$ cat src/rtl/fsm_step_driver.sv
// fsm_step_driver
// Initiator side of the start/step1/step2/step3 sequencing interface.
// Issues single-cycle start/step pulses to a stepped 4-state phase FSM,
// waits for each phase change on its 3-bit phase code, runs a programmed
// number of step1->step2->step3 loops with a dwell between steps, flags a
// timeout when the stepped FSM stalls and pulses done at the end.
//
// Ports:
//   clk, reset          clock; asynchronous active-high reset
//   go, abort           run request (IDLE only) / cancel from any state
//   loops, dwell        loop count and inter-step dwell, latched with go
//   phase               phase code: 000 idle, 001 P1, 010 P2, 100 P3
//   start_o..step3_o    single-cycle request pulses
//   busy, done, err     status: not-IDLE, completion pulse, sticky error
//   loops_done          completed loops in current/last run
//
// Optional feature macro: FSM_STEP_DRIVER_PHASE_CHECK_EN
//   When defined, an unexpected phase code in WAIT or DWELL ends the run
//   with err immediately instead of waiting for the timeout.

module fsm_step_driver #(
    parameter int CNT_W   = 8,
    parameter int DWELL_W = 8,
    parameter int TIMEOUT = 16
) (
    input  logic               clk,
    input  logic               reset,
    input  logic               go,
    input  logic               abort,
    input  logic [CNT_W-1:0]   loops,
    input  logic [DWELL_W-1:0] dwell,
    input  logic [2:0]         phase,
    output logic               start_o,
    output logic               step1_o,
    output logic               step2_o,
    output logic               step3_o,
    output logic               busy,
    output logic               done,
    output logic               err,
    output logic [CNT_W-1:0]   loops_done
);

    localparam int TIMER_W = $clog2(TIMEOUT);
    localparam logic [TIMER_W-1:0] TIMER_LAST = TIMER_W'(TIMEOUT - 1);

    typedef enum logic [2:0] {S_IDLE, S_ISSUE, S_WAIT, S_DWELL, S_DONE} state_t;
    typedef enum logic [1:0] {T_START, T_STEP1, T_STEP2, T_STEP3} target_t;

    // Phase code the stepped FSM should show once the target pulse lands.
    function automatic logic [2:0] expectedPhase(input target_t t);
        case (t)
            T_START: expectedPhase = 3'b001;
            T_STEP1: expectedPhase = 3'b010;
            T_STEP2: expectedPhase = 3'b100;
            default: expectedPhase = 3'b001;
        endcase
    endfunction

    // START is only ever issued once; after STEP3 the loop wraps to STEP1.
    function automatic target_t nextTarget(input target_t t);
        case (t)
            T_START: nextTarget = T_STEP1;
            T_STEP1: nextTarget = T_STEP2;
            T_STEP2: nextTarget = T_STEP3;
            default: nextTarget = T_STEP1;
        endcase
    endfunction

    // Pulse vector ordering is {step3, step2, step1, start}.
    function automatic logic [3:0] pulseFor(input target_t t);
        case (t)
            T_START: pulseFor = 4'b0001;
            T_STEP1: pulseFor = 4'b0010;
            T_STEP2: pulseFor = 4'b0100;
            default: pulseFor = 4'b1000;
        endcase
    endfunction

    state_t             r_state;
    target_t            r_target;
    logic [CNT_W-1:0]   r_loops;
    logic [DWELL_W-1:0] r_dwell;
    logic [DWELL_W-1:0] r_cnt;
    logic [TIMER_W-1:0] r_timer;
    logic [CNT_W-1:0]   r_loopsDone;
    logic               r_err;
    logic               r_busy;
    logic               r_done;
    logic [3:0]         r_pulse;
`ifdef FSM_STEP_DRIVER_PHASE_CHECK_EN
    logic [2:0]         r_lastPhase;
`endif

    logic [CNT_W-1:0]   w_loopsNext;
    logic               w_match;
    logic               w_finish;

    assign w_loopsNext = r_loopsDone + 1'b1;
    assign w_match     = (phase == expectedPhase(r_target));
    // Run ends after START when no loops were requested, or after the
    // STEP3 that completes the last loop.
    assign w_finish    = ((r_target == T_START) && (r_loops == '0)) ||
                         ((r_target == T_STEP3) && (w_loopsNext == r_loops));

    // Single sequencing FSM. Pulses, busy and done are all registered and set
    // on the edge that enters the state they belong to, so nothing on an
    // output depends combinationally on an input. abort takes priority over
    // everything; in IDLE it simply keeps go from being accepted.
    always_ff @(posedge clk or posedge reset) begin
        if (reset) begin
            r_state     <= S_IDLE;
            r_target    <= T_START;
            r_loops     <= '0;
            r_dwell     <= '0;
            r_cnt       <= '0;
            r_timer     <= '0;
            r_loopsDone <= '0;
            r_err       <= 1'b0;
            r_busy      <= 1'b0;
            r_done      <= 1'b0;
            r_pulse     <= '0;
`ifdef FSM_STEP_DRIVER_PHASE_CHECK_EN
            r_lastPhase <= '0;
`endif
        end else begin
            r_pulse <= '0;
            r_done  <= 1'b0;
            if (abort) begin
                r_state <= S_IDLE;
                r_busy  <= 1'b0;
            end else begin
                case (r_state)
                    S_IDLE: begin
                        if (go) begin
                            r_loops     <= loops;
                            r_dwell     <= dwell;
                            r_loopsDone <= '0;
                            r_err       <= 1'b0;
                            r_busy      <= 1'b1;
`ifdef FSM_STEP_DRIVER_PHASE_CHECK_EN
                            r_lastPhase <= phase;
`endif
                            if (phase == 3'b000) begin
                                r_target <= T_START;
                                r_state  <= S_ISSUE;
                                r_pulse  <= pulseFor(T_START);
                            end else if (phase == 3'b001) begin
                                r_target <= T_STEP1;
                                if (loops == '0) begin
                                    r_state <= S_DONE;
                                    r_done  <= 1'b1;
                                end else begin
                                    r_state <= S_ISSUE;
                                    r_pulse <= pulseFor(T_STEP1);
                                end
                            end else begin
                                r_err   <= 1'b1;
                                r_state <= S_DONE;
                                r_done  <= 1'b1;
                            end
                        end
                    end
                    S_ISSUE: begin
                        r_state <= S_WAIT;
                        r_timer <= '0;
                    end
                    S_WAIT: begin
                        r_timer <= r_timer + 1'b1;
                        if (w_match) begin
`ifdef FSM_STEP_DRIVER_PHASE_CHECK_EN
                            r_lastPhase <= phase;
`endif
                            if (r_target == T_STEP3) begin
                                r_loopsDone <= w_loopsNext;
                            end
                            if (w_finish) begin
                                r_state <= S_DONE;
                                r_done  <= 1'b1;
                            end else begin
                                r_target <= nextTarget(r_target);
                                if (r_dwell == '0) begin
                                    r_state <= S_ISSUE;
                                    r_pulse <= pulseFor(nextTarget(r_target));
                                end else begin
                                    r_cnt   <= r_dwell;
                                    r_state <= S_DWELL;
                                end
                            end
                        end
`ifdef FSM_STEP_DRIVER_PHASE_CHECK_EN
                        else if (phase != r_lastPhase) begin
                            r_err   <= 1'b1;
                            r_state <= S_DONE;
                            r_done  <= 1'b1;
                        end
`endif
                        else if (r_timer == TIMER_LAST) begin
                            r_err   <= 1'b1;
                            r_state <= S_DONE;
                            r_done  <= 1'b1;
                        end
                    end
                    S_DWELL: begin
`ifdef FSM_STEP_DRIVER_PHASE_CHECK_EN
                        if (phase != r_lastPhase) begin
                            r_err   <= 1'b1;
                            r_state <= S_DONE;
                            r_done  <= 1'b1;
                        end else
`endif
                        if (r_cnt == DWELL_W'(1)) begin
                            r_state <= S_ISSUE;
                            r_pulse <= pulseFor(r_target);
                        end else begin
                            r_cnt <= r_cnt - 1'b1;
                        end
                    end
                    S_DONE: begin
                        r_state <= S_IDLE;
                        r_busy  <= 1'b0;
                    end
                    default: begin
                        r_state <= S_IDLE;
                        r_busy  <= 1'b0;
                    end
                endcase
            end
        end
    end

    assign start_o    = r_pulse[0];
    assign step1_o    = r_pulse[1];
    assign step2_o    = r_pulse[2];
    assign step3_o    = r_pulse[3];
    assign busy       = r_busy;
    assign done       = r_done;
    assign err        = r_err;
    assign loops_done = r_loopsDone;

endmodule

$ cat config.mk
export PLATFORM = ihp-sg13g2
export DESIGN_NAME = fsm_step_driver
export DESIGN_NICKNAME = d
export VERILOG_FILES = /design/src/rtl/fsm_step_driver.sv
export SDC_FILE = /design/constraint.sdc
export NUM_CORES = 1
export LEC_CHECK = 0
export ABC_AREA = 1
export CORE_ASPECT_RATIO = 1.75
export CORE_MARGIN = 20
export CORE_UTILIZATION = 50
export DETAILED_ROUTE_END_ITERATION = 12
export DONT_BUFFER_PORTS = 1
export GPL_TIMING_DRIVEN = 0
export HOLD_SLACK_MARGIN = 0.05
export PLACE_DENSITY = 0.67
export SLEW_MARGIN = 20
export SYNTH_ARGS = -nofsm -noshare
export SYNTH_HDL_FRONTEND = slang
export SYNTH_SLANG_ARGS = --single-unit
$ cat constraint.sdc
create_clock -name clk -period 1.95 [get_ports clk]
set_clock_uncertainty 0.05 [all_clocks]
set_input_delay 0.2925 -clock clk [delete_from_list [all_inputs] [get_ports clk]]
set_output_delay 0.2925 -clock clk [all_outputs]
set_load 0.01 [all_outputs]
==> impl_results.md, run 1 <==
* Status: completed
* Boundary Pins at 38
* Dpl hpwl at roughly 7600 um
* Initial antenna violation count at 0
* N_diodes at 0
* Startpoint class of the critical path: flip-flop
* Final setup fails at 0
* Worst IR Drop VDD at 5.14 mV
* Post-synthesis cell type count at 26
* Max-fanout violation count at 0
* Initial Utilization at 0.515
* Vias at 2427
* Pwr Density at between 500 and 600 nW/um2
* HP Class: input port to flip-flop
* Vias in the first global route at 2306
* Final Hold Viols at 0
* Largest buffer count on any clock path at 2
* Largest net degree at the start of global routing at 9
* Critical path arrival at ~1.8 ns
* TritonCTS clock tree: done
* Synth Net Count at 380
* Area share of and/or/nand/nor cells after synthesis at 0.312
* Critical Path RT at roughly 2.0 ns
* Largest area contributor in the netlist: dfrbpq_1
* R2R Setup Slk at 0.19 ns
* Share of layout cells above drive strength 1 at 0.0779
* YS warnings at 1
* Sequential share of the synthesized area at 0.478
* Setup crit end kind: flip-flop
* Hold depth at 2
* Tap cells at 0
* Post-Synthesis Cell Area at 4920 um2
* Synth Instances at 357
* Grt total ovfl at 0
* Worst-Margin Slew at 0.276 ns
* Root buffer cell: buf_4
* Buffers on Ports at 0
* Multi-input gate area at 2210 um2
* GR Util All Layers at 0.0716
* Synthesized flop and latch total at 48
* Final min period at between 1.5 and 2 ns
* Reg area at approximately 2400 um2
* XOR/XNOR Fraction of Synth Area at 0.0147
* Pins Over Slew Limit at 0
* GPL Wtd Cong at 0.483
* Post-synthesis mux area share at 0.00737
* Syn avg cell area at approximately 14 um2
* # nets final at just over 400
* R2R depth at 15
* H-tree depth at 3
* Crit path max fanout at 8
* Clock Latency Late Sink at 0.23 ns
* Largest cells by area after synthesis: dfrbpq_1, nand2_1, inv_1
* Cell row count at 34
* F_max at between 500 and 600 MHz
* Iter 0 DRT Violations at between 150 and 200
* Static leakage at between 200 and 300 nW
* Pre-antenna DRT Iters at 4
* Routed Antenna Nets at 0
* Die Ht at 171 um
* Core area at 9560 um2
* Slew headroom at 0.890
* Critical path class: flip-flop to flip-flop
* Drt drc at 0
* First-pass GRT wire length at 15100 um
* Total of max-cap violations at 0
* DIE AREA at 19700 um2
* Final worst-path cycle share at 0.904
* DR WL/cell at between 20 and 30 um
* CTS clk-pin slew, worst paths at 0.05 ns
* Syn-to-layout area delta at 5.75%
* RSZ-0062 raised after global routing: false
* Largest family of logic cells by synthesized area: simple AND/OR/NAND/NOR gates
* Complex-gate fraction of the synthesized area at 0.114
* Chip width at about 120 um
* Tot Pwr at 2.63 mW
* Worst Hold Slack at 0.128 ns
* Share of the synthesized area in the top cell type at 0.478
* Vias/cell at 6.30
* Final wirelength at ~9700 um
* Num CTS Buffers at 9
* Clock sinks at 48
* # fillers at 579
## cells by family (layout without fill, tap and decap cells)
family | after synthesis | count (layout)
simple gates | 182 | 182
compound gates | 60 | 60
buf+inv | 60 | 88
flops | 48 | 48
xor+xnor | 5 | 5
mux | 2 | 2
## flip-flops by register name, indices dropped and copies added (netlist names), 2 cells and up
register,flops
r_target,2
r_dwell,8
r_state,3
r_cnt,8
r_pulse,4
r_loops,8
loops_done,8
r_timer,4
## placed cells by master (no fill, tap or decap), types with 7 or more instances in the layout
cell	count
inv_1	52
buf_4	10
nand2_1	77
buf_1	23
nor2_1	33
nand4_1	16
dfrbpq_1	46
nand2b_1	7
a21oi_1	28
nand3_1	13
o21ai_1	25
nand2_2	13
## synthesized netlist by cell type (all sizes together)
| library cell | instances |
|---|---|
| nand2 | 90 |
| inv | 52 |
| dfrbpq | 48 |
| nor2 | 35 |
| a21oi | 29 |
| o21ai | 25 |
| nand4 | 16 |
| nand3 | 13 |
| buf | 8 |
| nand2b | 7 |
| a22oi | 6 |
| nor3 | 6 |
| nor4 | 6 |
| xnor2 | 4 |
| nor2b | 3 |
| and3 | 2 |
| mux2 | 2 |
| nand3b | 2 |
| and2 | 1 |
| or4 | 1 |
| xor2 | 1 |
## area by class of cell
class	instances	share of cell area
timing repair buffer	19	0.0286
sequential	48	0.452
inverter	52	0.0544
buffer	8	0.0157
clock buffer	9	0.0251
multi-input combinational	249	0.424
## power by group
part / internal, mW / switching (mW)
registers: 1.66 / 0.152
clock network: 0.170 / 0.207
logic: 0.178 / 0.263
## worst max-delay path: stages, from the launching register on
cell	delay, ns
dfrbpq_1	0.26
nand3_1	0.15
nor2_2	0.10
nand3_1	0.15
nand2b_1	0.07
nand2_1	0.08
xnor2_1	0.12
nor2_2	0.07
nand2_2	0.08
nand2_2	0.06
nand2_2	0.06
buf_4	0.09
buf_2	0.13
nand2_2	0.07
nand2_1	0.06
o21ai_1	0.04
## layer usage
| layer | vias to the layer above | routed length, um | track usage |
|---|---|---|---|
| Metal5 | - | 0 | 0 |
| Metal4 | 0 | 456 | 0 |
| Metal1 | 1263 | - | - |
| Metal3 | 70 | 3570 | 0.0918 |
| Metal2 | 1094 | 5680 | 0.207 |
## per-stage QoR
stage	cell area, um2	TNS [ns]	util	instances	setup slack, ns
finish	5210	0	0.545	385	0.188
global route	5210	0	0.545	385	0.00624
CTS	5190	0	0.542	384	0.0329
detailed placement	5050	-0.0303	0.528	374	-0.0177
global placement	4920	0	0.515	357	0.179
floorplan	4920	0	-	357	0.477
## path summary, 6_finish.rpt
path,start,to
max,loops_done[2]$_DFFE_PP0P_,r_target[1]$_DFFE_PP0P_
min,dwell[2],r_dwell[2]$_DFFE_PP0P_
max reg2reg,loops_done[2]$_DFFE_PP0P_,r_target[1]$_DFFE_PP0P_
min reg2reg,r_timer[3]$_DFFE_PP0P_,r_timer[3]$_DFFE_PP0P_
max in group asynchronous,reset,r_pulse[1]$_DFF_PP0_
min in group asynchronous,reset,r_target[1]$_DFFE_PP0P_
## what timing repair did
item,4_1_cts,5_1_grt
setup buffers,1,0
hold endpoints to repair,0,3
resized for setup,0,3
pin swaps,1,0
hold buffers,0,1
endpoints found under the setup margin,8,10
Note: power is estimated with default switching activity, not from simulation.
==> run 2: changes to the inputs <==
==> constraint.sdc (replaced) <==
create_clock -name clk -period 1.95 [get_ports clk]
set_clock_uncertainty 0.05 [all_clocks]
set_input_delay 0.2925 -clock clk [delete_from_list [all_inputs] [get_ports clk]]
set_output_delay 0.2925 -clock clk [all_outputs]
set_load 0.02 [all_outputs]
==> run 2 against run 1 <==
Non-clock buffer count stayed put. Count of clock-buffer cells in the layout stayed put. Total power is 0.28% higher. Critical endpoint unchanged. Critical path type unchanged. Highest routed layer unchanged. Largest power group unchanged.
==> impl_results.md, run 2 (synthesis gave the netlist of run 1 again) <==
* Status: completed
* DIE AREA at ~20000 um2
* Vias/cell at roughly 6.3
* RSZ-0062 raised after global routing: false
* Pre-antenna DRT Iters at 4
* Total of max-cap violations at 0
* Pins Over Slew Limit at 0
* Largest buffer count on any clock path at 2
* Worst-Margin Slew at 0.275 ns
* Final Hold Viols at 0
* Initial antenna violation count at 0
* Critical path class: flip-flop to flip-flop
* Syn-to-layout area delta at 5.78%
* Post-route cell area at 5210 um2
* Delay-heaviest family, CP: simple AND/OR/NAND/NOR gates
* Initial Utilization at 0.515
* Sum Neg Setup Slack at 0 ns
* Startpoint class of the critical path: flip-flop
* Critical Path Source: loops_done[0]$_DFFE_PP0P_
* Hold Path End: r_dwell[2]$_DFFE_PP0P_
* Final setup fails at 0
* Vias in the first global route at 2305
* Largest net degree at the start of global routing at 9
* Chip width at 115 um
* R2R Setup Slk at 0.19 ns
* Boundary Pins at 38
* Root buffer cell: buf_4
* Clock sinks at 48
* Num CTS Buffers at 9
* Post-DP Area at between 5000 and 6000 um2
* Most used cell, CP: nand2_2
* Final min period at between 1.5 and 2 ns
* First-pass GRT wire length at between 15000 and 20000 um
* Setup crit end kind: flip-flop
* Clock Latency Late Sink at 0.23 ns
* # nets final at 410
* Most common cell after layout, fill and taps aside: nand2_1
* Finished Layout Cells at 385
* Tap cells at 0
* CP bufs+invs at 2
* Critical Path RT at around 2 ns
* Hold Startpoint: dwell[2]
* GPL Wtd Cong at between 0.4 and 0.5
* Static leakage at 285 nW
* Most frequent cells in the layout: nand2_1, inv_1, dfrbpq_1
* Grt total ovfl at 0
* H-tree depth at 3
* Die Ht at 171 um
* Critical path arrival at between 1.5 and 2 ns
* Drt drc at 0
* R2R Path Start: loops_done[0]$_DFFE_PP0P_
* CTS clk-pin slew, worst paths at 0.05 ns
* R2R depth at 15
* Slew headroom at 0.890
* Vias at 2429
* Post-Place Cells at 374
* Worst path slowest cell: dfrbpq_2
* Dpl hpwl at around 7600 um
* Buffers on Ports at 0
* Routed Antenna Nets at 0
* HP Class: input port to flip-flop
* Worst IR Drop VDD at around 5.1 mV
* DR WL/cell at 25.2 um
* Hold depth at 2
* GR Util All Layers at 0.0716
* Share of layout cells above drive strength 1 at 0.0805
* Cell row count at 34
* Worst R2R End: r_target[1]$_DFFE_PP0P_
* Final wirelength at 9710 um
* Pwr Density at slightly above 500 nW/um2
* N_diodes at 0
* Final worst-path cycle share at 0.903
* Critical-path cell list: nand3_1 > nor2_2 > nand3_1 > nand2b_1 > nand2_1 > xnor2_1 > nor2_2 > nand2_2 > nand2_2 > nand2_2 > buf_4 > buf_2 > nand2_2 > nand2_1 > o21ai_1
* Max-fanout violation count at 0
* TritonCTS clock tree: done
* Iter 0 DRT Violations at 160
* Core area at around 9600 um2
* Crit path max fanout at 8
* CP peak stage delay at 0.27 ns
* F_max at approximately 570 MHz
-- run 2: cell types whose count changed in the layout (fill, tap and decap cells not counted) --
cell / delta
dfrbpq_1: -1
dfrbpq_2: +1
-- run 2: final cells by class --
type | count | area, um2
inverters | 52 | 283
plain buffers | 8 | 81.6
flip-flops and latches | 48 | 2360
clock buffers | 9 | 131
repair buffers | 19 | 149
fillers | 580 | 4350
multi-input cells | 249 | 2210
-- run 2: routing by layer --
metal,global-route usage,vias up,routed length [um]
Metal2,0.207,1098,5680
Metal4,0,0,447
Metal1,-,1263,-
Metal5,0,-,0
Metal3,0.0918,68,3580
-- run 2: how the worst max path moves through the flow --
stage | cells past startpoint | to
5_1_grt | 15 | done$_DFF_PP0_
4_1_cts | 14 | r_target[1]$_DFFE_PP0P_
6_report | 15 | r_target[1]$_DFFE_PP0P_
3_3_place_gp | 14 | done$_DFF_PP0_
3_5_place_dp | 14 | r_target[1]$_DFFE_PP0P_
2_1_floorplan | 14 | r_target[0]$_DFFE_PP0P_
-- run 2: timing repair --
| item | CTS | global route |
|---|---|---|
| hold buffers | 0 | 1 |
| setup buffers | 1 | 0 |
| pin swaps | 1 | 0 |
| resized for setup | 1 | 3 |
| cloned | 0 | 0 |
| endpoints found under the hold margin | 0 | 3 |
| setup endpoints to repair | 10 | 10 |
-- run 2: power by group --
part	internal [mW]	total, mW	switching (mW)
Clock	0.170	0.376	0.206
Combinational	0.178	0.441	0.263
Sequential	1.66	1.82	0.160
-- run 2: through the flow --
| step | hold WS (ns) | utilization | power (mW) | setup WS, ns |
|---|---|---|---|---|
| floorplan | 0.219 | - | 2.14 | 0.434 |
| global placement | 0.236 | 0.515 | 2.25 | 0.137 |
| detailed placement | 0.239 | 0.528 | 2.27 | -0.0594 |
| CTS | 0.0512 | 0.543 | 2.65 | 0.0201 |
| global route | 0.101 | 0.545 | 2.77 | 0.0116 |
| finish | 0.129 | 0.545 | 2.63 | 0.190 |
==> run 3: changes to the inputs <==
--- a/config.mk
+++ b/config.mk
@@ -8,12 +8,12 @@
 export ABC_AREA = 1
 export CORE_ASPECT_RATIO = 1.75
 export CORE_MARGIN = 20
-export CORE_UTILIZATION = 50
+export CORE_UTILIZATION = 45
+export CTS_CLUSTER_DIAMETER = 200
 export DETAILED_ROUTE_END_ITERATION = 12
 export DONT_BUFFER_PORTS = 1
 export GPL_TIMING_DRIVEN = 0
 export HOLD_SLACK_MARGIN = 0.05
-export PLACE_DENSITY = 0.67
 export SLEW_MARGIN = 20
 export SYNTH_ARGS = -nofsm -noshare
 export SYNTH_HDL_FRONTEND = slang
==> run 3 against run 2 <==
Combinational power shrank 0.9%. Die area is 7.8% higher. First-iteration DRC count decreased by 31%. Setup slack gained 0.015 ns. Routed wire length decreased by 0.21%. Via count fell by 0.12%. Sequential cell count unchanged. Largest cell class unchanged. Largest power group unchanged. Highest routed layer unchanged.
==> impl_results.md, run 3 (synthesis gave the netlist of run 1 again) <==
* Routed Antenna Nets at 0
* Syn-to-layout area delta at 5.78%
* DIE AREA at around 21000 um2
* Cell row count at 35
* Pins Over Slew Limit at 0
* # nets final at 410
* HP Class: input port to flip-flop
* Critical path class: flip-flop to flip-flop
* Status: completed
* Most frequent cells in the layout: nand2_1, inv_1, dfrbpq_1
* Post-DP Area at 5050 um2
* N_diodes at 0
* Clock sinks at 48
* Pre-antenna DRT Iters at 4
* Delay-heaviest family, CP: simple AND/OR/NAND/NOR gates
* H-tree depth at 3
* Tap cells at 0
* Dpl hpwl at between 7000 and 8000 um
* Die Ht at 178 um
* Final worst-path cycle share at 0.895
* Critical Path RT at ~2.0 ns
* Num CTS Buffers at 9
* CTS clk-pin slew, worst paths at about 0.05 ns
* Most used cell, CP: nand2_2
* Max-fanout violation count at 0
* F_max at approximately 570 MHz
* CP bufs+invs at 2
* Boundary Pins at 38
* Vias at 2426
* Final setup fails at 0
* Share of layout cells above drive strength 1 at 0.0805
* Vias in the first global route at roughly 2300
* Critical path arrival at 1.80 ns
* Setup crit end kind: flip-flop
* Core area at around 10000 um2
* Root buffer cell: buf_4
* CP peak stage delay at between 0.2 and 0.3 ns
* Critical-path cell list: nand3_1 > nor2_2 > nand3_1 > nand2b_1 > nand2_1 > xnor2_1 > nor2_2 > nand2_2 > nand2_2 > nand2_2 > buf_4 > buf_2 > nand2_2 > nand2_1 > o21ai_1
* Pwr Density at roughly 510 nW/um2
* RSZ-0062 raised after global routing: false
* Metal2 wire length at ~5600 um
* Final Hold Viols at 0
* Initial antenna violation count at 0
* Total of max-cap violations at 0
* Crit path max fanout at 8
* Slew headroom at 0.899
* Worst IR Drop VDD at 4.32 mV
* Iter 0 DRT Violations at 110
* Initial Utilization at 0.473
* GR Util All Layers at 0.0668
* Buffers on Ports at 0
* Final wirelength at 9690 um
* Static leakage at 337 nW
* Worst path slowest cell: dfrbpq_2
* Drt drc at 0
* Final min period at 1.75 ns
* TritonCTS clock tree: done
* Most common cell after layout, fill and taps aside: nand2_1
* Post-route cell area at 5210 um2
* Worst-Margin Slew at 0.252 ns
* WL Metal4 at 506 um
* Largest net degree at the start of global routing at 9
* Startpoint class of the critical path: flip-flop
* # fillers at 657
* Tot Pwr at 2.64 mW
* First-pass GRT wire length at 15200 um
* DR WL/cell at between 20 and 30 um
* Vias/cell at about 6.3
* Metal3 wire length at around 3600 um
* Clock Latency Late Sink at 0.24 ns
* GPL Wtd Cong at about 0.5
* Largest buffer count on any clock path at 2
* Grt total ovfl at 0
* Chip width at 119 um
run 3: power by group:
part	internal [mW]	total, mW	switching [mW]
logic	0.178	0.437	0.259
clock network	0.170	0.387	0.217
registers	1.66	1.82	0.159
total	2.00	2.64	0.634
run 3: final timing paths:
| path | start | endpoint | slack [ns] | cells past startpoint |
|---|---|---|---|---|
| min in group asynchronous | reset | r_state[2]$_DFFE_PP0P_ | 0.33 | 2 |
| setup / recovery | loops_done[0]$_DFFE_PP0P_ | r_target[0]$_DFFE_PP0P_ | 0.20 | 15 |
| max in group asynchronous | reset | err$_DFFE_PP0P_ | 1.22 | 3 |
| hold reg to reg | r_timer[3]$_DFFE_PP0P_ | r_timer[3]$_DFFE_PP0P_ | 0.25 | 2 |
| setup reg to reg | loops_done[0]$_DFFE_PP0P_ | r_target[0]$_DFFE_PP0P_ | 0.20 | 15 |
| hold / removal | dwell[2] | r_dwell[2]$_DFFE_PP0P_ | 0.12 | 2 |
run 3: what timing repair did:
| item | CTS | global route |
|---|---|---|
| hold endpoints to repair | 3 | 0 |
| gates resized for setup | 0 | 4 |
| hold buffers | 1 | 0 |
| setup buffers | 1 | 0 |
| cloned | 0 | 0 |
| pin swaps | 1 | 0 |
| setup endpoints to repair | 8 | 10 |
run 3: per-layer routing:
layer / up-vias / track usage / part of all wire
Metal1: 1265 / - / -
Metal2: 1104 / 0.195 / 0.58
Metal3: 57 / 0.0837 / 0.37
Metal4: 0 / 0.00433 / 0.052
Metal5: - / 0 / 0
run 3: cell type report:
| class | instances | area, um2 | area share |
|---|---|---|---|
| inverter | 52 | 283 | 0.0543 |
| buffer | 8 | 81.6 | 0.0157 |
| sequential | 48 | 2360 | 0.452 |
| multi-input combinational | 249 | 2210 | 0.424 |
| timing repair buffer | 19 | 149 | 0.0286 |
| clock buffer | 9 | 131 | 0.0251 |
run 3: worst register-to-register path, stage delays in order, from the launching register on:
cell and delay [ns]:
dfrbpq_2 0.26, nand3_1 0.15, nor2_2 0.11, nand3_1 0.14, nand2b_1 0.07, nand2_1 0.08, xnor2_1 0.12, nor2_2 0.07
nand2_2 0.08, nand2_2 0.05, nand2_2 0.06, buf_4 0.09, buf_2 0.12, nand2_2 0.06, nand2_1 0.05, o21ai_1 0.04
run 3: metrics by stage:
step                      cells  setup TNS [ns]  utilization  setup slack [ns]  hold WS (ns)
after floorplan             357               0            -             0.434         0.219
after detailed placement    374         -0.0214        0.485           -0.0112         0.234
after global routing        385               0        0.500            0.0501        0.0965
after CTS                   385               0        0.499            0.0442        0.0992
final                       385               0        0.500             0.205         0.117
after global placement      357               0        0.473             0.170         0.234
